This design was run with a modified .lib file in place of the original IHP SG13G2 PDK's. Gate delays, capacitances and power were changed (see the excerpt below), so these are not the results of the original IHP SG13G2. The PDK's .lef, .gds and wire RC files are unchanged.

<file path="config.mk">
export PLATFORM = ihp-sg13g2
export DESIGN_NAME = cpu_core
export DESIGN_NICKNAME = d
export VERILOG_FILES = /design/src/rtl/cpu_core.sv
export SDC_FILE = /design/constraint.sdc
export NUM_CORES = 1
export LEC_CHECK = 0
export BUFFER_PORTS_ARGS = -buffer_cell sg13g2_buf_4
export CAP_MARGIN = 0
export CORE_MARGIN = 24
export CORE_UTILIZATION = 40
export CTS_CLUSTER_SIZE = 5
export DETAILED_ROUTE_END_ITERATION = 8
export GPL_TIMING_DRIVEN = 0
export HOLD_SLACK_MARGIN = 0.08
export LIB_FILES = /design/modified/sg13g2_stdcell_typ_1p20V_25C.lib
export RECOVER_POWER = 25
export SLEW_MARGIN = 20
export SYNTH_ARGS = -nofsm -noshare
export SYNTH_HDL_FRONTEND = slang
export SYNTH_SLANG_ARGS = --single-unit
export TNS_END_PERCENT = 30
</file>
<file path="constraint.sdc">
create_clock -name clk -period 3.1 [get_ports clk]
set_clock_uncertainty 0.1 [all_clocks]
set_input_delay 0.155 -clock clk [delete_from_list [all_inputs] [get_ports clk]]
set_output_delay 0.155 -clock clk [all_outputs]
set_load 0.02 [all_outputs]
</file>
<file path="src/rtl/cpu_core.sv">
// Multi-cycle accumulator-free CPU core: IDLE/EXEC/MEM/WB/HALT sequencing with a small
// register file and a req/ack data-memory port. Define CPU_CORE_MUL_EN to add MUL (0x0A).
//
//   state | meaning
//   IDLE  | ins_ready high (after the first post-reset edge), waiting for ins_valid
//   EXEC  | decode latched instruction, compute ALU result / branch / memory request
//   MEM   | mem_req held with stable addr/we/wdata until mem_ack is sampled high
//   WB    | write rd (unless r0), advance or redirect pc, return to IDLE
//   HALT  | halted=1, ins_ready=0 until reset

module cpu_core #(
    parameter int DATA_W   = 8,
    parameter int NUM_REGS = 8,
    parameter int PC_W     = 8
) (
    input  logic              clk,
    input  logic              rst,
    input  logic [31:0]       ins_in,
    input  logic              ins_valid,
    output logic              ins_ready,
    output logic [PC_W-1:0]   pc,
    output logic              mem_req,
    output logic              mem_we,
    output logic [DATA_W-1:0] mem_addr,
    output logic [DATA_W-1:0] mem_wdata,
    input  logic [DATA_W-1:0] mem_rdata,
    input  logic              mem_ack,
    output logic              halted,
    output logic              illegal
);

    localparam int RIDX_W = (NUM_REGS > 1) ? $clog2(NUM_REGS) : 1;

    localparam logic [7:0] OP_NOP  = 8'h00;
    localparam logic [7:0] OP_ADD  = 8'h01;
    localparam logic [7:0] OP_SUB  = 8'h02;
    localparam logic [7:0] OP_AND  = 8'h03;
    localparam logic [7:0] OP_OR   = 8'h04;
    localparam logic [7:0] OP_XOR  = 8'h05;
    localparam logic [7:0] OP_LDI  = 8'h06;
    localparam logic [7:0] OP_LD   = 8'h07;
    localparam logic [7:0] OP_ST   = 8'h08;
    localparam logic [7:0] OP_BEQ  = 8'h09;
`ifdef CPU_CORE_MUL_EN
    localparam logic [7:0] OP_MUL  = 8'h0A;
`endif
    localparam logic [7:0] OP_HALT = 8'hFF;

    typedef enum logic [2:0] {
        IDLE = 3'd0,
        EXEC = 3'd1,
        MEM  = 3'd2,
        WB   = 3'd3,
        HALT = 3'd4
    } state_t;

    state_t state, state_nxt;

    logic                          run;
    logic [31:0]                   ins_q;
    logic [NUM_REGS-1:0][DATA_W-1:0] regs;
    logic [DATA_W-1:0]             wb_data;
    logic                          wb_wr;
    logic                          wb_taken;

    logic [7:0]        ins_op;
    logic [7:0]        ins_imm;
    logic [RIDX_W-1:0] rd_idx;
    logic [RIDX_W-1:0] rs1_idx;
    logic [RIDX_W-1:0] rs2_idx;
    logic [DATA_W-1:0] rd_val;
    logic [DATA_W-1:0] rs1_val;
    logic [DATA_W-1:0] rs2_val;
    logic              unused_fields;

    logic [DATA_W-1:0] alu_res;
    logic              alu_wr;
    logic              op_legal;
    logic              br_taken;
    logic              is_mem_op;

    assign ins_op  = ins_q[31:24];
    assign ins_imm = ins_q[7:0];
    assign rd_idx  = ins_q[16 +: RIDX_W];
    assign rs1_idx = ins_q[8 +: RIDX_W];
    assign rs2_idx = ins_q[0 +: RIDX_W];
    // Upper register-field bits beyond the register index are deliberately ignored.
    assign unused_fields = ^ins_q[23:8];

    assign rd_val  = regs[rd_idx];
    assign rs1_val = regs[rs1_idx];
    assign rs2_val = regs[rs2_idx];

    assign ins_ready = run && (state == IDLE);
    assign mem_req   = (state == MEM);
    assign halted    = (state == HALT);
    assign is_mem_op = (ins_op == OP_LD) || (ins_op == OP_ST);

    always_comb begin
        alu_res  = '0;
        alu_wr   = 1'b0;
        op_legal = 1'b1;
        br_taken = 1'b0;
        case (ins_op)
            OP_NOP:  ;
            OP_ADD:  begin alu_res = rs1_val + rs2_val; alu_wr = 1'b1; end
            OP_SUB:  begin alu_res = rs1_val - rs2_val; alu_wr = 1'b1; end
            OP_AND:  begin alu_res = rs1_val & rs2_val; alu_wr = 1'b1; end
            OP_OR:   begin alu_res = rs1_val | rs2_val; alu_wr = 1'b1; end
            OP_XOR:  begin alu_res = rs1_val ^ rs2_val; alu_wr = 1'b1; end
            OP_LDI:  begin alu_res = DATA_W'(ins_imm);  alu_wr = 1'b1; end
            OP_LD:   ;
            OP_ST:   ;
            OP_BEQ:  br_taken = (rd_val == rs1_val);
`ifdef CPU_CORE_MUL_EN
            OP_MUL:  begin alu_res = rs1_val * rs2_val; alu_wr = 1'b1; end
`endif
            OP_HALT: ;
            default: op_legal = 1'b0;
        endcase
    end

    always_ff @(posedge clk or negedge rst) begin
        if (!rst) begin
            state <= IDLE;
        end else begin
            state <= state_nxt;
        end
    end

    always_comb begin
        state_nxt = state;
        case (state)
            IDLE: if (ins_valid && ins_ready) state_nxt = EXEC;
            EXEC: begin
                if (ins_op == OP_HALT) begin
                    state_nxt = HALT;
                end else if (is_mem_op) begin
                    state_nxt = MEM;
                end else begin
                    state_nxt = WB;
                end
            end
            MEM:  if (mem_ack) state_nxt = WB;
            WB:   state_nxt = IDLE;
            HALT: state_nxt = HALT;
            default: state_nxt = IDLE;
        endcase
    end

    always_ff @(posedge clk or negedge rst) begin
        if (!rst) begin
            run       <= 1'b0;
            pc        <= '0;
            regs      <= '0;
            ins_q     <= '0;
            wb_data   <= '0;
            wb_wr     <= 1'b0;
            wb_taken  <= 1'b0;
            mem_we    <= 1'b0;
            mem_addr  <= '0;
            mem_wdata <= '0;
            illegal   <= 1'b0;
        end else begin
            run <= 1'b1;
            case (state)
                IDLE: begin
                    if (ins_valid && ins_ready) ins_q <= ins_in;
                end
                EXEC: begin
                    wb_data  <= alu_res;
                    wb_wr    <= alu_wr || (ins_op == OP_LD);
                    wb_taken <= br_taken;
                    if (!op_legal) illegal <= 1'b1;
                    if (is_mem_op) begin
                        mem_addr  <= rs1_val;
                        mem_we    <= (ins_op == OP_ST);
                        mem_wdata <= (ins_op == OP_ST) ? rd_val : '0;
                    end
                end
                MEM: begin
                    if (mem_ack) begin
                        if (ins_op == OP_LD) wb_data <= mem_rdata;
                        mem_we <= 1'b0;
                    end
                end
                WB: begin
                    // r0 is hardwired to zero, so its write is simply dropped.
                    if (wb_wr && (rd_idx != '0)) regs[rd_idx] <= wb_data;
                    pc <= wb_taken ? PC_W'(ins_imm) : pc + PC_W'(1);
                end
                default: ;
            endcase
        end
    end

endmodule

</file>
<file path="ihp-sg13g2_excerpts/config.mk">
# Excerpt of ihp-sg13g2/config.mk
# A value set with ?= is a default, which the design's own settings replace.
export DONT_USE_CELLS += \
sg13g2_lgcp_1 \
sg13g2_sighold \
sg13g2_slgcp_1 \
sg13g2_dfrbp_2
export IO_PLACER_V ?= Metal2
export IO_PLACER_H ?= Metal3
export MIN_ROUTING_LAYER    ?= Metal2
export MAX_ROUTING_LAYER    ?= Metal5
</file>
<file path="ihp-sg13g2_excerpts/tech.lef">
# Excerpt of ihp-sg13g2/lef/sg13g2_tech.lef
LAYER Metal1
  TYPE ROUTING ;
  DIRECTION HORIZONTAL ;
  PITCH 0.42 ;
  WIDTH 0.16 ;
END Metal1
LAYER Metal2
  TYPE ROUTING ;
  DIRECTION VERTICAL ;
  PITCH 0.48 ;
  WIDTH 0.20 ;
END Metal2
LAYER Metal3
  TYPE ROUTING ;
  DIRECTION HORIZONTAL ;
  PITCH 0.42 ;
  WIDTH 0.20 ;
END Metal3
LAYER Metal4
  TYPE ROUTING ;
  DIRECTION VERTICAL ;
  PITCH 0.48 ;
  WIDTH 0.20 ;
END Metal4
LAYER Metal5
  TYPE ROUTING ;
  DIRECTION HORIZONTAL ;
  PITCH 0.42 ;
  WIDTH 0.20 ;
END Metal5
# Excerpt of ihp-sg13g2/lef/sg13g2_stdcell.lef
SITE CoreSite
  CLASS CORE ;
  SIZE 0.48 BY 3.78 ;
END CoreSite
</file>
<file path="ihp-sg13g2_excerpts/setRC.tcl">
# Excerpt of ihp-sg13g2/setRC.tcl
# kohm/um and pF/um, for estimates until the routed wires are extracted.
set_layer_rc -layer Metal2 -resistance 2.53519E-03 -capacitance 1.69121E-04
set_layer_rc -layer Metal3 -resistance 1.54329E-03 -capacitance 1.82832E-04
set_layer_rc -layer Metal4 -resistance 6.31424E-04 -capacitance 1.66454E-04
set_layer_rc -layer Metal5 -resistance 6.84051E-04 -capacitance 8.57431E-05
set_wire_rc -signal -resistance 2.07259E-03 -capacitance 1.73072E-04
set_wire_rc -clock -resistance 2.48603E-03 -capacitance 1.44812E-04
</file>
<file path="ihp-sg13g2_excerpts/modified/cells.lib">
/* modified .lib (not the original values) */
/* Excerpt of the modified library that the flow read. It holds, for a selection of cell families,
   the type with the most instances after synthesis of the first run. Some cells of the worst setup
   path after synthesis of the first run are included. Some of that path's arcs have their delay
   table, with only the index points near the path's slews and loads. Of an arc's conditions, only
   those that set its delay on the path are kept. The other tables are samples, cut to their first
   index points. Other cells, attributes and tables are omitted. */
/* /design/modified/sg13g2_stdcell_typ_1p20V_25C.lib (modified) */
library (sg13g2_stdcell_typ_1p20V_25C) {
  delay_model : table_lookup;
  capacitive_load_unit (1,pf);
  leakage_power_unit : "1pW";
  time_unit : "1ns";
  voltage_unit : "1V";
  nom_voltage : 1.2;
  power_lut_template (POWER_7x7ds1) {
    variable_1 : input_transition_time;
    variable_2 : total_output_net_capacitance;
  }
  lu_table_template (TIMING_DELAY_7x7ds1) {
    variable_1 : input_net_transition;
    variable_2 : total_output_net_capacitance;
  }
  power_lut_template (passive_POWER_7x1ds1) {
    variable_1 : input_transition_time;
  }
  cell (sg13g2_a21o_1) {
    area : 12.7008;
    pin (X) {
      direction : "output";
      function : "((A1*A2)+B1)";
      timing () {
        related_pin : "A2";
        timing_sense : positive_unate;
        timing_type : combinational;
        when : "!B1";
        cell_fall (TIMING_DELAY_7x7ds1) {
          index_1 ("0.0186, 0.0966");
          index_2 ("0.001, 0.0234, 0.039");
          values ( \
            "0.0935143, 0.153481, 0.187128", \
            "0.122578, 0.183156, 0.216746" \
          );
        }
      }
    }
    pin (A1) {
      direction : "input";
      capacitance : 0.00274476;
    }
    pin (A2) {
      direction : "input";
      capacitance : 0.00283541;
    }
    pin (B1) {
      direction : "input";
      capacitance : 0.00265795;
    }
  }
  cell (sg13g2_a21oi_1) {
    area : 9.072;
    cell_leakage_power : 130.504;
    pin (Y) {
      direction : "output";
      function : "!((A1*A2)+B1)";
    }
    pin (A1) {
      direction : "input";
      capacitance : 0.00304406;
    }
    pin (A2) {
      direction : "input";
      capacitance : 0.00307998;
    }
    pin (B1) {
      direction : "input";
      capacitance : 0.00290707;
    }
  }
  cell (sg13g2_and2_1) {
    area : 9.072;
    cell_leakage_power : 178.893;
    pin (X) {
      direction : "output";
      function : "(A*B)";
      timing () {
        related_pin : "A";
        timing_sense : positive_unate;
        timing_type : combinational;
        cell_rise (TIMING_DELAY_7x7ds1) {
          index_1 ("0.0186, 0.0966, 0.174");
          index_2 ("0.001, 0.0234");
          values ( \
            "0.0656345, 0.133731", \
            "0.0975023, 0.166563", \
            "0.118415, 0.188293" \
          );
        }
      }
    }
    pin (A) {
      direction : "input";
      capacitance : 0.00226288;
    }
    pin (B) {
      direction : "input";
      capacitance : 0.00225715;
    }
  }
  cell (sg13g2_buf_1) {
    area : 7.2576;
    cell_leakage_power : 166.579;
    pin (X) {
      direction : "output";
      function : "A";
    }
    pin (A) {
      direction : "input";
      capacitance : 0.00160701;
    }
  }
  cell (sg13g2_buf_8) {
    area : 23.5872;
    pin (X) {
      direction : "output";
      function : "A";
      timing () {
        related_pin : "A";
        timing_sense : positive_unate;
        timing_type : combinational;
        cell_rise (TIMING_DELAY_7x7ds1) {
          index_1 ("0.0966, 0.174");
          index_2 ("0.001, 0.1872");
          values ( \
            "0.0946153, 0.169372", \
            "0.119459, 0.196199" \
          );
        }
      }
    }
    pin (A) {
      direction : "input";
      capacitance : 0.0060817;
    }
  }
  cell (sg13g2_dfrbpq_1) {
    area : 48.9888;
    cell_leakage_power : 1005.72;
    pin (Q) {
      direction : "output";
      function : "IQ";
      timing () {
        related_pin : "CLK";
        timing_sense : non_unate;
        timing_type : rising_edge;
        cell_rise (TIMING_DELAY_7x7ds1) {
          index_1 ("0.0186, 0.0966");
          index_2 ("0.001, 0.0234");
          values ( \
            "0.217274, 0.307963", \
            "0.269497, 0.360986" \
          );
        }
      }
    }
    pin (CLK) {
      direction : "input";
      capacitance : 0.00265889;
      internal_power () {
        rise_power (passive_POWER_7x1ds1) {
          index_1 ("0.0186, 0.0966, 0.174");
          values ( \
            "0.00607574, 0.00586328, 0.00587779" \
          );
        }
      }
    }
    pin (D) {
      direction : "input";
      capacitance : 0.00136284;
    }
    pin (RESET_B) {
      direction : "input";
      capacitance : 0.00488319;
    }
    ff (IQ,IQN) {
      clear : "RESET_B'";
      clocked_on : "CLK";
      next_state : "D";
    }
  }
  cell (sg13g2_inv_1) {
    area : 5.4432;
    cell_leakage_power : 68.0435;
    pin (Y) {
      direction : "output";
      function : "!(A)";
      timing () {
        related_pin : "A";
        timing_sense : negative_unate;
        timing_type : combinational;
        cell_rise (TIMING_DELAY_7x7ds1) {
          index_1 ("0.0186, 0.0966, 0.174");
          index_2 ("0.001, 0.0234, 0.039");
          values ( \
            "0.0261172, 0.107819, 0.162734", \
            "0.0505884, 0.161771, 0.218874", \
            "0.0628133, 0.204508, 0.268271" \
          );
        }
      }
    }
    pin (A) {
      direction : "input";
      capacitance : 0.00226529;
    }
  }
  cell (sg13g2_mux2_1) {
    area : 18.144;
    cell_leakage_power : 512.385;
    pin (X) {
      direction : "output";
      function : "(!S*A0)+(S*A1)";
      timing () {
        related_pin : "S";
        timing_sense : negative_unate;
        timing_type : combinational;
        when : "(A0 * !A1)";
        cell_fall (TIMING_DELAY_7x7ds1) {
          index_1 ("0.0186, 0.0966, 0.174");
          index_2 ("0.001, 0.0234, 0.039");
          values ( \
            "0.185733, 0.274277, 0.322687", \
            "0.230469, 0.318916, 0.36749", \
            "0.258976, 0.347265, 0.396038" \
          );
        }
      }
      internal_power () {
        related_pin : "S";
        rise_power (POWER_7x7ds1) {
          index_1 ("0.0186, 0.0966");
          index_2 ("0.001, 0.0234");
          values ( \
            "0.00526453, 0.00548527", \
            "0.00521155, 0.0054211" \
          );
        }
      }
    }
    pin (A0) {
      direction : "input";
      capacitance : 0.00197419;
    }
    pin (A1) {
      direction : "input";
      capacitance : 0.00204807;
    }
    pin (S) {
      direction : "input";
      capacitance : 0.00358572;
    }
  }
  cell (sg13g2_nand2_1) {
    area : 7.2576;
    cell_leakage_power : 88.5577;
    pin (Y) {
      direction : "output";
      function : "!(A*B)";
    }
    pin (A) {
      direction : "input";
      capacitance : 0.00253962;
    }
    pin (B) {
      direction : "input";
      capacitance : 0.00262075;
    }
  }
  cell (sg13g2_nand4_1) {
    area : 10.8864;
    pin (Y) {
      direction : "output";
      function : "!(A*B*C*D)";
      timing () {
        related_pin : "D";
        timing_sense : negative_unate;
        timing_type : combinational;
        cell_rise (TIMING_DELAY_7x7ds1) {
          index_1 ("0.0966, 0.174, 0.3294");
          index_2 ("0.001, 0.0234");
          values ( \
            "0.0858247, 0.182825", \
            "0.111196, 0.229116", \
            "0.14563, 0.302881" \
          );
        }
      }
    }
    pin (A) {
      direction : "input";
      capacitance : 0.00252651;
    }
    pin (B) {
      direction : "input";
      capacitance : 0.0026491;
    }
    pin (C) {
      direction : "input";
      capacitance : 0.00266558;
    }
    pin (D) {
      direction : "input";
      capacitance : 0.00263942;
    }
  }
  cell (sg13g2_nor2_1) {
    area : 7.2576;
    cell_leakage_power : 106.971;
    pin (Y) {
      direction : "output";
      function : "!(A+B)";
    }
    pin (A) {
      direction : "input";
      capacitance : 0.00270621;
    }
    pin (B) {
      direction : "input";
      capacitance : 0.00259796;
    }
  }
  cell (sg13g2_nor2b_1) {
    area : 9.072;
    pin (Y) {
      direction : "output";
      function : "!(A+!B_N)";
      timing () {
        related_pin : "B_N";
        timing_sense : positive_unate;
        timing_type : combinational;
        cell_rise (TIMING_DELAY_7x7ds1) {
          index_1 ("0.0186, 0.0966, 0.174");
          index_2 ("0.001, 0.0234, 0.039");
          values ( \
            "0.109993, 0.310894, 0.448281", \
            "0.161306, 0.362587, 0.500396", \
            "0.194293, 0.395851, 0.533609" \
          );
        }
      }
    }
    pin (A) {
      direction : "input";
      capacitance : 0.0026019;
    }
    pin (B_N) {
      direction : "input";
      capacitance : 0.00201668;
    }
  }
  cell (sg13g2_o21ai_1) {
    area : 9.072;
    cell_leakage_power : 219.087;
    pin (Y) {
      direction : "output";
      function : "!((A1+A2)*B1)";
      timing () {
        related_pin : "A1";
        timing_sense : negative_unate;
        timing_type : combinational;
        cell_rise (TIMING_DELAY_7x7ds1) {
          index_1 ("0.0966, 0.174");
          index_2 ("0.001, 0.0234");
          values ( \
            "0.0982087, 0.263713", \
            "0.117301, 0.292278" \
          );
        }
      }
      internal_power () {
        related_pin : "B1";
        rise_power (POWER_7x7ds1) {
          index_1 ("0.0186, 0.0966, 0.174");
          index_2 ("0.001, 0.0234, 0.039");
          values ( \
            "0.0009839, 0.00128227, 0.00127784", \
            "0.000894797, 0.00114514, 0.00116778", \
            "0.000980941, 0.0010611, 0.00114032" \
          );
        }
      }
    }
    pin (A1) {
      direction : "input";
      capacitance : 0.00232637;
    }
    pin (A2) {
      direction : "input";
      capacitance : 0.00230501;
    }
    pin (B1) {
      direction : "input";
      capacitance : 0.00221464;
    }
  }
  cell (sg13g2_or2_1) {
    area : 9.072;
    cell_leakage_power : 179.236;
    pin (X) {
      direction : "output";
      function : "(A+B)";
    }
    pin (A) {
      direction : "input";
      capacitance : 0.00239469;
    }
    pin (B) {
      direction : "input";
      capacitance : 0.00222821;
    }
  }
  cell (sg13g2_or3_2) {
    area : 14.5152;
    pin (X) {
      direction : "output";
      function : "(A+B+C)";
      timing () {
        related_pin : "C";
        timing_sense : positive_unate;
        timing_type : combinational;
        cell_rise (TIMING_DELAY_7x7ds1) {
          index_1 ("0.0186, 0.0966, 0.174, 0.3294");
          index_2 ("0.001, 0.0468");
          values ( \
            "0.0900759, 0.18808", \
            "0.145455, 0.245012", \
            "0.182619, 0.28562", \
            "0.23675, 0.34618" \
          );
        }
      }
    }
    pin (A) {
      direction : "input";
      capacitance : 0.00250812;
    }
    pin (B) {
      direction : "input";
      capacitance : 0.00244589;
    }
    pin (C) {
      direction : "input";
      capacitance : 0.00232481;
    }
  }
  cell (sg13g2_tiehi) {
    area : 7.2576;
    cell_leakage_power : 63.292;
    pin (L_HI) {
      direction : "output";
      function : "1";
    }
  }
  cell (sg13g2_xnor2_1) {
    area : 14.5152;
    cell_leakage_power : 257.092;
    pin (Y) {
      direction : "output";
      function : "!(A^B)";
      timing () {
        related_pin : "A";
        timing_sense : non_unate;
        timing_type : combinational;
        cell_rise (TIMING_DELAY_7x7ds1) {
          index_1 ("0.0186, 0.0966");
          index_2 ("0.001, 0.0234");
          values ( \
            "0.0756106, 0.259117", \
            "0.113894, 0.30383" \
          );
        }
      }
    }
    pin (A) {
      direction : "input";
      capacitance : 0.00404769;
    }
    pin (B) {
      direction : "input";
      capacitance : 0.00366358;
    }
  }
}
</file>
The following results are with the modified .lib, not the original.
# --- Cells and area after synthesis of the first run, for the excerpt's cell types ---
synth_cells_by_type:
  columns: ["cell_type", "n", "area_um2"]
  rows:
  - ["dfrbpq_1", 118, 5780.7]
  - ["mux2_1", 115, 2086.6]
  - ["o21ai_1", 68, 616.9]
  - ["nand2_1", 64, 464.5]
  - ["buf_1", 60, 435.5]
  - ["nor2_1", 45, 326.6]
  - ["a21oi_1", 34, 308.4]
  - ["nor2b_1", 30, 272.2]
  - ["inv_1", 17, 92.5]
  - ["xnor2_1", 14, 203.2]
  - ["and2_1", 13, 117.9]
  - ["buf_8", 12, 283.0]
  - ["a21o_1", 12, 152.4]
  - ["nand4_1", 7, 76.2]
  - ["or2_1", 5, 45.4]
  - ["or3_2", 1, 14.5]
  - ["tiehi", 1, 7.3]
  - ["other types (20)", 132, 2104.2]
  - ["total", 748, 13388.0]

# --- Worst setup path after synthesis of the first run, arc by arc ---
# Ideal clock, no wire load.
synth_launch:
  path_type: "register to register"
  launch_clock_arrival_ns: 0.0000
synth_path_arcs:
  columns: ["cell_type", "arc", "edge_in_out", "input_transition_ns", "fanout", "load_pF", "cell_delay_ns"]
  rows:
  - ["dfrbpq_1", "CLK to Q", "rise to rise", 0.0000, 1, 0.0016, 0.2074]
  - ["buf_1", "A to X", "rise to rise", 0.0272, 2, 0.0038, 0.0621]
  - ["buf_2", "A to X", "rise to rise", 0.0265, 10, 0.0362, 0.1149]
  - ["mux2_1", "S to X", "rise to fall", 0.0844, 1, 0.0020, 0.2274]
  - ["mux4_1", "A3 to X", "fall to fall", 0.0443, 1, 0.0060, 0.2676]
  - ["buf_8", "A to X", "fall to fall", 0.0665, 6, 0.0192, 0.0932]
  - ["nor3_1", "A to Y", "fall to rise", 0.0246, 2, 0.0048, 0.1729]
  - ["or3_2", "C to X", "rise to rise", 0.1543, 2, 0.0056, 0.1834]
  - ["nand3_1", "C to Y", "rise to fall", 0.0440, 4, 0.0101, 0.1540]
  - ["nand4_1", "D to Y", "fall to rise", 0.1506, 1, 0.0028, 0.1123]
  - ["nand4_1", "C to Y", "rise to fall", 0.0776, 2, 0.0063, 0.1795]
  - ["o21ai_1", "A1 to Y", "fall to rise", 0.1407, 1, 0.0062, 0.1486]
  - ["buf_8", "A to X", "rise to rise", 0.1100, 6, 0.0165, 0.1051]
  - ["nor2b_1", "B_N to Y", "rise to rise", 0.0264, 1, 0.0024, 0.1280]
  - ["o21ai_1", "A2 to Y", "rise to fall", 0.0879, 1, 0.0028, 0.0704]
  - ["a21o_1", "A2 to X", "fall to fall", 0.0432, 1, 0.0014, 0.1037]
synth_path_end:
  arrival_ns: 2.3306
  t_required_ns: 2.8356
  path_slack_ns: 0.5050

The following results are with the modified .lib, not the original.
==> results of run 1 <==
## logic make-up (layout without fill, tap and decap cells)
logic type	after synthesis	after routing	synth area share, %
flip-flops	118	118	43.2
multiplexers	135	135	21.0
XOR/XNOR	25	25	2.71
AO/OA/AOI/OAI	154	154	12.0
buffers and inverters	95	329	6.82
other	1	1	0.0542
AND/OR/NAND/NOR	220	220	14.2
## critical path, delay by kind of cell (launching register included)
family | cells | cell delay (ns)
flops | 1 | 0.23
buf+inv | 8 | 0.84
simple gates | 5 | 0.69
compound gates | 3 | 0.34
mux | 2 | 0.52
xor+xnor | 1 | 0.14
## repair_timing
action | in CTS | in global routing
endpoints found under the hold margin | 29 | 0
gates resized for setup | 7 | 10
setup buffers | 5 | 22
setup endpoints to repair | 4 | 7
cloned | 0 | 0
pin swaps | 6 | 15
hold buffers | 29 | 0
## per-stage QoR
stage / worst slack [ns] / hold slack [ns] / power (mW) / util, % / cells
floorplan: 0.505 / 0.190 / 2.80 / - / 748
global placement: 0.135 / 0.263 / 3.40 / 44.0 / 810
detailed placement: -0.307 / 0.267 / 3.52 / 45.3 / 867
CTS: 0.0239 / 0.124 / 5.20 / 52.0 / 960
global route: -0.0641 / 0.166 / 5.58 / 52.6 / 982
finish: 0.0741 / 0.145 / 5.29 / 52.6 / 982
## report_power, final
part	internal [mW]	switching [mW]
clock	1.10	0.533
combinational	0.863	1.27
sequential	1.39	0.129
## registers in the layout, summed over array words and instances, names as in the netlist
register / cells
mem_wdata: 8
mem_addr: 8
wb_data: 8
pc: 8
ins_q: 22
illegal: 1
state: 3
run: 1
wb_taken: 1
mem_we: 1
wb_wr: 1
regs: 56
## placed cells by master (no fill, tap or decap), types with 11 or more instances in the layout
master and count:
sg13g2_nor2_1 43, sg13g2_nand2_1 63, sg13g2_buf_16 17, sg13g2_dfrbpq_1 118, sg13g2_xor2_1 11, sg13g2_a221oi_1 25, sg13g2_inv_1 17, sg13g2_mux4_1 18
sg13g2_buf_4 73, sg13g2_buf_2 14, sg13g2_nand2b_1 15, sg13g2_nor2b_1 29, sg13g2_buf_8 46, sg13g2_a21o_1 12, sg13g2_nand3_1 14, sg13g2_buf_1 132
sg13g2_and2_1 13, sg13g2_a21oi_1 34, sg13g2_xnor2_1 14, sg13g2_mux2_1 115, sg13g2_dlygate4sd3_1 29, sg13g2_o21ai_1 68, sg13g2_a22oi_1 13
## area by class of cell
cell class	instances	area [um^2]	share of cell area [%]
buffer	78	829	4.86
clock buffer	59	1650	9.66
inverter	17	92.5	0.542
multi-input combinational	534	6710	39.3
sequential	118	5780	33.8
tie	1	7.26	0.0425
timing repair buffer	175	2010	11.8
## routing by layer
layer,track usage (%),up-vias
Metal3,13.2,143
Metal4,0.0323,2
Metal5,0,-
Metal2,20.0,3110
Metal1,-,3223
## how the worst min path moves through the flow
stage,slack (ns),end,cells after the start
final,0.14,wb_data[2],4
after global routing,0.17,wb_data[2],4
after CTS,0.12,wb_data[2],4
after detailed placement,0.27,mem_addr[6],2
after global placement,0.26,mem_addr[6],2
after floorplan,0.19,illegal,0
==> flow_metrics.tcl, run 1 <==
set metrics [dict create \
    run_status "finished, violations left" \
    violations_in_the_final_reports "max-fanout violations" \
    tritoncts.num_buffers 49 \
    yosys_most_used_dff "sg13g2_dfrbpq_1" \
    dr_total_vias 6478 \
    finalWirelength_um 33100 \
    worstSetupStartpointType "flip-flop" \
    critical_path_endpoint "wb_data[5]" \
    detailroute.wirelength.metal4_um 843 \
    cp_max_fo 8 \
    overflow 0 \
    place.gp.congestion 0.500 \
    regToRegSetupSlack_ns 0.07 \
    synth.distinct_cells 37 \
    p_leak_nw 1330 \
    slew_headroom_pct 78.5 \
    clk_path_buf_depth 3 \
    postSynthAreaPerCell_um2 17.9 \
    clk_transition_reported_paths_ns 0.03 \
    postSynthCellCount 748 \
    post-synth-top-count-cell "sg13g2_dfrbpq_1" \
    power_density_mw_per_mm2 309 \
    cts_root_buf "sg13g2_buf_8" \
    synthesized_area_mm2 0.0134 \
    syn_to_final_growth_pct 27.6 \
    worstPathCellList "buf_1 -> buf_4 -> buf_8 -> mux2_1 -> mux4_1 -> buf_8 -> buf_4 -> nor3_2 -> or3_2 -> nand3_1 -> buf_2 -> nand4_1 -> nand4_1 -> buf_2 -> o21ai_1 -> buf_8 -> xnor2_1 -> a221oi_1 -> o21ai_1" \
    global_route.usage.total_pct 8.15 \
    slew_viol_final 0 \
    synth_top_cell_area_share_pct 43.2 \
    dp_hpwl_um 24500 \
    fin_crit_sh_pct 97.6 \
    critical_path.endpoint_type "flip-flop" \
    detail_route.vias_per_cell 6.60 \
    crit_type "reg -> reg" \
    wl_metal3_um 15200 \
    grt_setup_unrepaired "yes" \
    crit-reg2reg-capture "wb_data[5]" \
    max_slew.worst_pin.slew_ns 0.540 \
    timing.critical_path.slowest_stage_cell "sg13g2_mux4_1" \
    start_util_pct 41.2 \
    final_setup_violations 0 \
    timing.rr.start "ins_q[0]" \
    number_of_buffers_inserted_by_port_buffering 62 \
    fin_setup_tns_ns 0 \
    final_layout_size_suffix_gt1_share_pct 17.4 \
    final_hold_viol_count 0 \
    cts_htree_levels 5 \
    placementRows 47 \
    die_w_um 231 \
    finalCriticalPeriod_ns 3.03 \
    detail_route.drc_violations 0 \
    ys_seq_area_share_pct 43.2 \
    post_synth_main_area_contributors "sg13g2_dfrbpq_1 (43%), sg13g2_mux2_1 (16%), sg13g2_mux4_1 (5.1%)" \
    critPathArrivalTime_ns 3.08 \
    synth.cells.most_frequent "sg13g2_dfrbpq_1 (118), sg13g2_mux2_1 (115), sg13g2_o21ai_1 (68), sg13g2_nand2_1 (64), sg13g2_buf_1 (60)" \
    core_area_mm2 0.0325 \
    insertedDiodeCount 0 \
    detail_route.iter0.violations 383 \
    layout.filler_cells 1806 \
    reg2regPathDepth 19 \
    tap-cell-count 0 \
    drt_pass1_iterations 5 \
    max_fanout_violation_count 1 \
    irDropWorstVdd_mv 4.61 \
    synth-warning-count 1 \
    hp-start "mem_rdata[2]" \
    first_pass_grt_wire_length_um 49200 \
    clock_insertion_delay_at_the_later_pin_of_the_skew_report_ns 0.33 \
    highest_layer "Metal5" \
    synth.net_count 792 \
    synthDominantAreaCellType "sg13g2_dfrbpq_1" \
    max_cap_violations 0 \
    num-nets-final 1018 \
    clock_sinks 118 \
    cp.required_ns 3.15 \
    design.portCount 73 \
    layout.cell_area.non_filler_mm2 0.0171 \
    grt_start_max_net_pins 17 \
    fmax_mhz 330 \
    timing.critical_path.slowest_cell_delay_ns 0.31 \
    post_drt_wl_per_cell_um 33.7 \
    fp.dieH_um 231 \
    first_global_vias 6519 \
    ys_seq_elements 118 \
    fp.dieArea_mm2 0.0533 \
    antenna_violating_nets_left 0 \
    worstHoldPathType "in -> reg" \
    critPathLaunch "ins_q[0]" \
    cts_tree "done" \
    place_area_mm2 0.0147 \
    antenna_found_initial 0 \
    wl_metal2_um 17100 \
    cpMostUsedCell "sg13g2_buf_8" \
]
(Power assumes the default switching activity.)
==> run 2, diff against run 1 <==
--- a/config.mk
+++ b/config.mk
@@ -15,7 +15,7 @@
 export HOLD_SLACK_MARGIN = 0.08
 export LIB_FILES = /design/modified/sg13g2_stdcell_typ_1p20V_25C.lib
 export RECOVER_POWER = 25
-export SLEW_MARGIN = 20
+export SLEW_MARGIN = 40
 export SYNTH_ARGS = -nofsm -noshare
 export SYNTH_HDL_FRONTEND = slang
 export SYNTH_SLANG_ARGS = --single-unit
==> constraint.sdc (replaced) <==
create_clock -name clk -period 2.9 [get_ports clk]
set_clock_uncertainty 0.1 [all_clocks]
set_input_delay 0.145 -clock clk [delete_from_list [all_inputs] [get_ports clk]]
set_output_delay 0.145 -clock clk [all_outputs]
set_load 0.02 [all_outputs]
The following results are with the modified .lib, not the original.
==> run 2 against run 1 <==
The run still ends with max-fanout violations unresolved; count of clock-buffer cells in the layout is the same; sequential share of layout area shrank 0.25 points; critical path depth shrank 3; combinational power grew 9.4%; register-to-register slack is essentially flat; maximum frequency grew 7.1%; cell area grew 0.77%; critical endpoint unchanged.
==> flow_metrics.tcl, run 2 (synthesized netlist as in run 1, its figures left out) <==
set metrics [dict create \
    timing.critical_path.slowest_stage_cell "sg13g2_mux4_1" \
    first_global_vias 6557 \
    worstPathCellList "buf_8 -> buf_8 -> mux2_1 -> mux4_1 -> buf_8 -> buf_2 -> o21ai_1 -> xor2_1 -> nand4_1 -> nand4_1 -> buf_2 -> o21ai_1 -> buf_8 -> xnor2_1 -> a221oi_1 -> o21ai_1" \
    finalWirelength_um 33300 \
    timing.critical_path.slowest_cell_delay_ns 0.32 \
    layout.cell_area.non_filler_mm2 0.0172 \
    cts_root_buf "sg13g2_buf_8" \
    global_route.usage.total_pct 8.17 \
    first_pass_grt_wire_length_um 49400 \
    highest_layer "Metal5" \
    final_critical_path_setup_slack_ns 0.0758 \
    fp.dieArea_mm2 0.0533 \
    clk_transition_reported_paths_ns 0.03 \
    antenna_violating_nets_left 0 \
    die_w_um 231 \
    power_density_mw_per_mm2 332 \
    violations_in_the_final_reports "max-fanout violations" \
    placementRows 47 \
    cpMostUsedCell "sg13g2_buf_8" \
    num-nets-final 1023 \
    final_util_pct 53.0 \
    slew_headroom_pct 77.3 \
    design.portCount 73 \
    worstSetupStartpointType "flip-flop" \
    layout.filler_cells 1796 \
    dp_hpwl_um 24500 \
    multi_input_comb_area_mm2 0.00671 \
    finalCriticalPeriod_ns 2.82 \
    max_slew.worst_pin.slew_ns 0.569 \
    overflow 0 \
    slew_viol_final 0 \
    dr_total_vias 6517 \
    detail_route.drc_violations 0 \
    worstHoldPathType "in -> reg" \
    crit_type "reg -> reg" \
    syn_to_final_growth_pct 28.5 \
    tritoncts.num_buffers 49 \
    post_drt_wl_per_cell_um 33.7 \
    p_leak_nw 1330 \
    critical_path.endpoint_type "flip-flop" \
    cp.required_ns 2.96 \
    wl_metal3_um 15200 \
    run_status "finished, violations left" \
    max_cap_violations 0 \
    largest_register_ffs 56 \
    grt_start_max_net_pins 17 \
    wl_metal2_um 16900 \
    irDropWorstVdd_mv 4.50 \
    core_area_mm2 0.0325 \
    critPathArrivalTime_ns 2.88 \
    max_fanout_violation_count 1 \
    detail_route.vias_per_cell 6.60 \
    final_setup_violations 0 \
    final_layout_size_suffix_gt1_share_pct 18.7 \
    clk_path_buf_depth 3 \
    grt_setup_unrepaired "yes" \
    insertedDiodeCount 0 \
    place.gp.congestion 0.500 \
    cts_htree_levels 5 \
    drt_pass1_iterations 5 \
    detail_route.iter0.violations 427 \
    reg_top3 "regs x56, ins_q x22" \
    place_area_mm2 0.0147 \
    tap-cell-count 0 \
    antenna_found_initial 0 \
    fin_crit_sh_pct 97.4 \
    fp.dieH_um 231 \
    top_register "regs" \
    cts_tree "done" \
    area_taken_by_flip_flops_and_latches_mm2 0.00578 \
    clock_insertion_delay_at_the_later_pin_of_the_skew_report_ns 0.33 \
    detailroute.wirelength.metal4_um 1140 \
    clock_sinks 118 \
    fmax_mhz 354 \
    start_util_pct 41.2 \
    number_of_buffers_inserted_by_port_buffering 62 \
    most-common-layout-cells "sg13g2_buf_1 (125), sg13g2_dfrbpq_1 (117), sg13g2_mux2_1 (115)" \
    cp_max_fo 5 \
    final_common_cell "sg13g2_buf_1" \
    final_hold_viol_count 0 \
    dp_slack_ns -0.507 \
]
## run 2: critical path, delay by kind of cell, from the launching register on
kind            cells  cell delay [ns]
buf+inv             6             0.55
simple gates        2             0.33
mux                 2             0.53
compound gates      4             0.43
flops               1             0.27
xor+xnor            2             0.45
## run 2: power by group
group | switching [mW] | internal (mW)
logic | 1.37 | 0.962
registers | 0.141 | 1.49
clock network | 0.573 | 1.17
total | 2.08 | 3.62
## run 2: timing repair
| item | 4_1_cts | 5_1_grt |
|---|---|---|
| pin swaps | 12 | 14 |
| gates resized for setup | 16 | 20 |
| hold buffers | 29 | 0 |
| setup endpoints to repair | 7 | 27 |
| endpoints found under the hold margin | 29 | 0 |
| setup buffers | 19 | 16 |
## run 2: layout make-up
| cell class | count | share of cell area, % |
|---|---|---|
| multi-input cells | 534 | 39.0 |
| flip-flops and latches | 118 | 33.6 |
| clock buffers | 59 | 9.58 |
| plain buffers | 75 | 4.59 |
| repair buffers | 183 | 12.6 |
| inverters | 17 | 0.538 |
| tie cells | 1 | 0.0422 |
## run 2: final timing paths
kind,cells after the start,start,to,slack [ns]
worst min register to register,2,mem_wdata[0],mem_wdata[0],0.27
min in group asynchronous,3,rst,regs[56],0.44
worst max register to register,16,ins_q[0],wb_data[5],0.08
worst min-delay path,6,mem_rdata[7],wb_data[7],0.14
max in group asynchronous,5,rst,mem_addr[4],1.60
worst max-delay path,16,ins_q[0],wb_data[5],0.08
## run 2: metrics by stage
stage | setup TNS [ns] | hold WS, ns | power [mW] | cells
after floorplan | 0 | 0.180 | 2.99 | 748
after global placement | -0.114 | 0.263 | 3.64 | 810
after detailed placement | -1.98 | 0.267 | 3.76 | 867
after CTS | 0 | 0.114 | 5.60 | 972
after global routing | -0.0695 | 0.149 | 6.02 | 987
final | 0 | 0.135 | 5.71 | 987
## run 2: layer usage
| layer | global-route usage [%] | vias up |
|---|---|---|
| Metal1 | - | 3231 |
| Metal2 | 20.1 | 3106 |
| Metal3 | 13.2 | 174 |
| Metal4 | 0.0404 | 6 |
| Metal5 | 0.0641 | - |
==> run 3, diff against run 2 <==
--- a/config.mk
+++ b/config.mk
@@ -5,9 +5,10 @@
 export SDC_FILE = /design/constraint.sdc
 export NUM_CORES = 1
 export LEC_CHECK = 0
+export ABC_AREA = 1
 export BUFFER_PORTS_ARGS = -buffer_cell sg13g2_buf_4
 export CAP_MARGIN = 0
-export CORE_MARGIN = 24
+export CORE_MARGIN = 20
 export CORE_UTILIZATION = 40
 export CTS_CLUSTER_SIZE = 5
 export DETAILED_ROUTE_END_ITERATION = 8
The following results are with the modified .lib, not the original.
==> run 3 against run 2 <==
The run still ends with max-fanout violations unresolved; sequential power grew 13%; die area is 11% lower; sequential share of layout area up 2.0 points; synthesized area shrank 5.3%; critical path depth unchanged; flip-flop and latch count unchanged; count of clock-buffer cells in the layout is the same; critical endpoint is now wb_taken.
==> flow_metrics.tcl, run 3 <==
set metrics [dict create \
    run_status "finished, violations left" \
    violations_in_the_final_reports "max-fanout violations" \
    overflow 0 \
    final_critical_path_setup_slack_ns 0.0176 \
    clock_insertion_delay_at_the_later_pin_of_the_skew_report_ns 0.33 \
    cts_tree "done" \
    dp_hpwl_um 26600 \
    max_cap_violations 0 \
    cts_root_buf "sg13g2_buf_8" \
    final_layout_size_suffix_gt1_share_pct 14.6 \
    crit_type "reg -> reg" \
    ys_seq_area_share_pct 45.6 \
    clock_sinks 118 \
    dp_slack_ns -0.00992 \
    grt-busiest-layer "Metal2" \
    tap-cell-count 0 \
    globalRoutemetal4Util_pct 0.591 \
    syn_to_final_growth_pct 28.1 \
    finalWirelength_um 33600 \
    multi_input_comb_area_mm2 0.00576 \
    synth-warning-count 1 \
    timing.critical_path.slowest_stage_cell "sg13g2_nor4_2" \
    synth_top_cell_area_share_pct 45.6 \
    final_setup_violations 0 \
    fin_crit_sh_pct 99.4 \
    postSynthAreaPerCell_um2 13.8 \
    critPathLaunch "ins_q[10]" \
    post_synth_main_area_contributors "sg13g2_dfrbpq_1 (46%), sg13g2_nand2_1 (11%), sg13g2_o21ai_1 (10%)" \
    fmax_mhz 347 \
    post_drt_wl_per_cell_um 29.8 \
    timing.rr.start "ins_q[10]" \
    first_pass_grt_wire_length_um 50800 \
    slew_viol_final 0 \
    antenna_found_initial 0 \
    design.portCount 73 \
    irDropWorstVdd_mv 9.21 \
    max_fanout_violation_count 1 \
    final_hold_viol_count 0 \
    core_area_mm2 0.0309 \
    layout.filler_cells 1775 \
    timing.critical_path.depth 16 \
    clk_path_buf_depth 3 \
    reg_top3 "regs x56, ins_q x22" \
    cp.required_ns 2.94 \
    max_slew.worst_pin.slew_ns 0.713 \
    drt_pass1_iterations 5 \
    start_util_pct 41.1 \
    regToRegSetupSlack_ns 0.02 \
    switching_share_pct 42.5 \
    timing.critical_path.slowest_cell_delay_ns 0.28 \
    post-synth-top-count-cell "sg13g2_nand2_1" \
    global_route.usage.total_pct 9.46 \
    postSynthCellCount 916 \
    power_frac_clock_pct 27.7 \
    finalCriticalPeriod_ns 2.88 \
    synth.distinct_cells 36 \
    largest_register_ffs 56 \
    final_common_cell "sg13g2_nand2_1" \
    reg2regPathDepth 16 \
    crit-reg2reg-capture "wb_taken" \
    antenna_violating_nets_left 0 \
    die_w_um 218 \
    crit_buf_inv 8 \
    p_comb_share_pct 42.9 \
    critical_path_endpoint "wb_taken" \
    synth.net_count 960 \
    synthesized_area_mm2 0.0127 \
    ys_seq_elements 118 \
    yosys_most_used_dff "sg13g2_dfrbpq_1" \
    grt_start_max_net_pins 17 \
    num-nets-final 1166 \
    placementRows 46 \
    metal2_usage_pct 21.5 \
    cp_max_fo 8 \
    grt_setup_unrepaired "yes" \
    dr_total_vias 7320 \
    place.gp.congestion 0.491 \
    first_global_vias 7088 \
    worstSetupStartpointType "flip-flop" \
    detail_route.iter0.violations 468 \
    slew_headroom_pct 71.6 \
    tritoncts.num_buffers 49 \
    cts_htree_levels 5 \
    number_of_buffers_inserted_by_port_buffering 62 \
    clk_transition_reported_paths_ns 0.02 \
    worstHoldPathType "in -> reg" \
    fp.dieH_um 218 \
    detail_route.vias_per_cell 6.48 \
    top_register "regs" \
    area_taken_by_flip_flops_and_latches_mm2 0.00578 \
    post_route_non_filler_standard_cell_count 1130 \
    most-common-layout-cells "sg13g2_nand2_1 (185), sg13g2_o21ai_1 (145), sg13g2_dfrbpq_1 (118)" \
    sequential_cell_fraction_of_total_power_pct 29.4 \
    cpMostUsedCell "sg13g2_buf_2" \
    p_leak_nw 1230 \
    power_report.internal_total_mw 3.62 \
    grtUsagemetal3_pct 16.2 \
    synth.cells.most_frequent "sg13g2_nand2_1 (185), sg13g2_o21ai_1 (145), sg13g2_dfrbpq_1 (118), sg13g2_inv_1 (112), sg13g2_a21oi_1 (87)" \
    detail_route.drc_violations 0 \
    fp.dieArea_mm2 0.0475 \
    critical_path.endpoint_type "flip-flop" \
    power_density_mw_per_mm2 388 \
    numPlacedInstances 1037 \
    critical_path.top_delay_family "buffers and inverters" \
    power_switching_mw 2.68 \
    synthDominantAreaCellType "sg13g2_dfrbpq_1" \
    critPathArrivalTime_ns 2.92 \
    insertedDiodeCount 0 \
    worstPathCellList "buf_2 -> inv_2 -> buf_2 -> buf_1 -> buf_2 -> buf_2 -> buf_1 -> o21ai_1 -> a221oi_1 -> a21oi_1 -> inv_1 -> xnor2_1 -> nand4_1 -> nor4_2 -> nand4_1 -> o21ai_1" \
]
run 3: cell types whose count changed after synthesis, sizes merged, moves of 10 or more:
cell and delta:
nand2 +122, mux2 -106, inv +101, o21ai +77, a21oi +55, buf -32
nor2b -28, a22oi +25, mux4 -18, nor2 +18, a221oi -10, nand2b -10
run 3: power by group through the flow:
| stage | registers [mW] | clock network [mW] | logic (mW) |
|---|---|---|---|
| floorplan | 1.80 | 0 | 1.67 |
| global placement | 1.85 | 0 | 2.43 |
| detailed placement | 1.86 | 0 | 2.55 |
| CTS | 1.85 | 1.76 | 2.60 |
| global route | 1.89 | 1.85 | 2.99 |
| finish | 1.85 | 1.75 | 2.70 |
run 3: metal layers:
layer	share of wire (%)	wire (um)	up-vias
Metal2	45	15100	3342
Metal3	47	15900	354
Metal5	0.84	284	-
Metal1	-	-	3606
Metal4	6.9	2300	18
run 3: logic make-up (layout without fill, tap and decap cells):
logic type	Yosys count	after routing	share of synthesized area [%]
AND/OR/NAND/NOR	310	310	19.0
AO/OA/AOI/OAI	300	300	23.1
buffers and inverters	164	378	9.23
flip-flops	118	118	45.6
XOR/XNOR	12	12	1.37
multiplexers	11	11	1.57
other	1	1	0.0572
run 3: tightest hold or removal path: stages:
cell and delay, ns:
sg13g2_buf_4 0.06, sg13g2_nand2_1 0.04, sg13g2_buf_1 0.10, sg13g2_mux2_1 0.15
run 3: final cells by class:
class	count	share of cell area, %
tie	1	0.0447
buffer	46	2.93
timing repair buffer	155	11.5
sequential	118	35.6
multi-input combinational	633	35.5
inverter	118	4.28
clock buffer	59	10.2
run 3: repair_timing:
| item | in CTS | in global routing |
|---|---|---|
| endpoints found under the setup margin | 2 | 9 |
| hold buffers | 31 | 0 |
| pin swaps | 2 | 8 |
| gates resized for setup | 2 | 11 |
| gates cloned | 0 | 0 |
| setup buffers | 1 | 2 |
| hold endpoints to repair | 32 | 0 |
run 3: how the worst min path moves through the flow:
stage	from	to	slack [ns]	cells past startpoint
6_report	ins_valid	ins_q[3]	0.15	4
5_1_grt	ins_valid	ins_q[3]	0.16	4
4_1_cts	ins_valid	ins_q[3]	0.15	4
3_5_place_dp	regs[44]	regs[44]	0.27	2
3_3_place_gp	regs[20]	regs[20]	0.27	2
2_1_floorplan	rst	illegal	0.18	0
run 3: through the flow:
step                      hold slack (ns)  cell area [um^2]  total power, mW  TNS, ns  util (%)
after floorplan                     0.180             12700             3.47        0         -
after global placement              0.268             13600             4.28        0      44.0
after detailed placement            0.273             14000             4.40  -0.0159      45.4
after CTS                           0.147             16200             6.21        0      52.4
after global routing                0.163             16200             6.74   -0.104      52.6
final                               0.147             16200             6.30        0      52.6
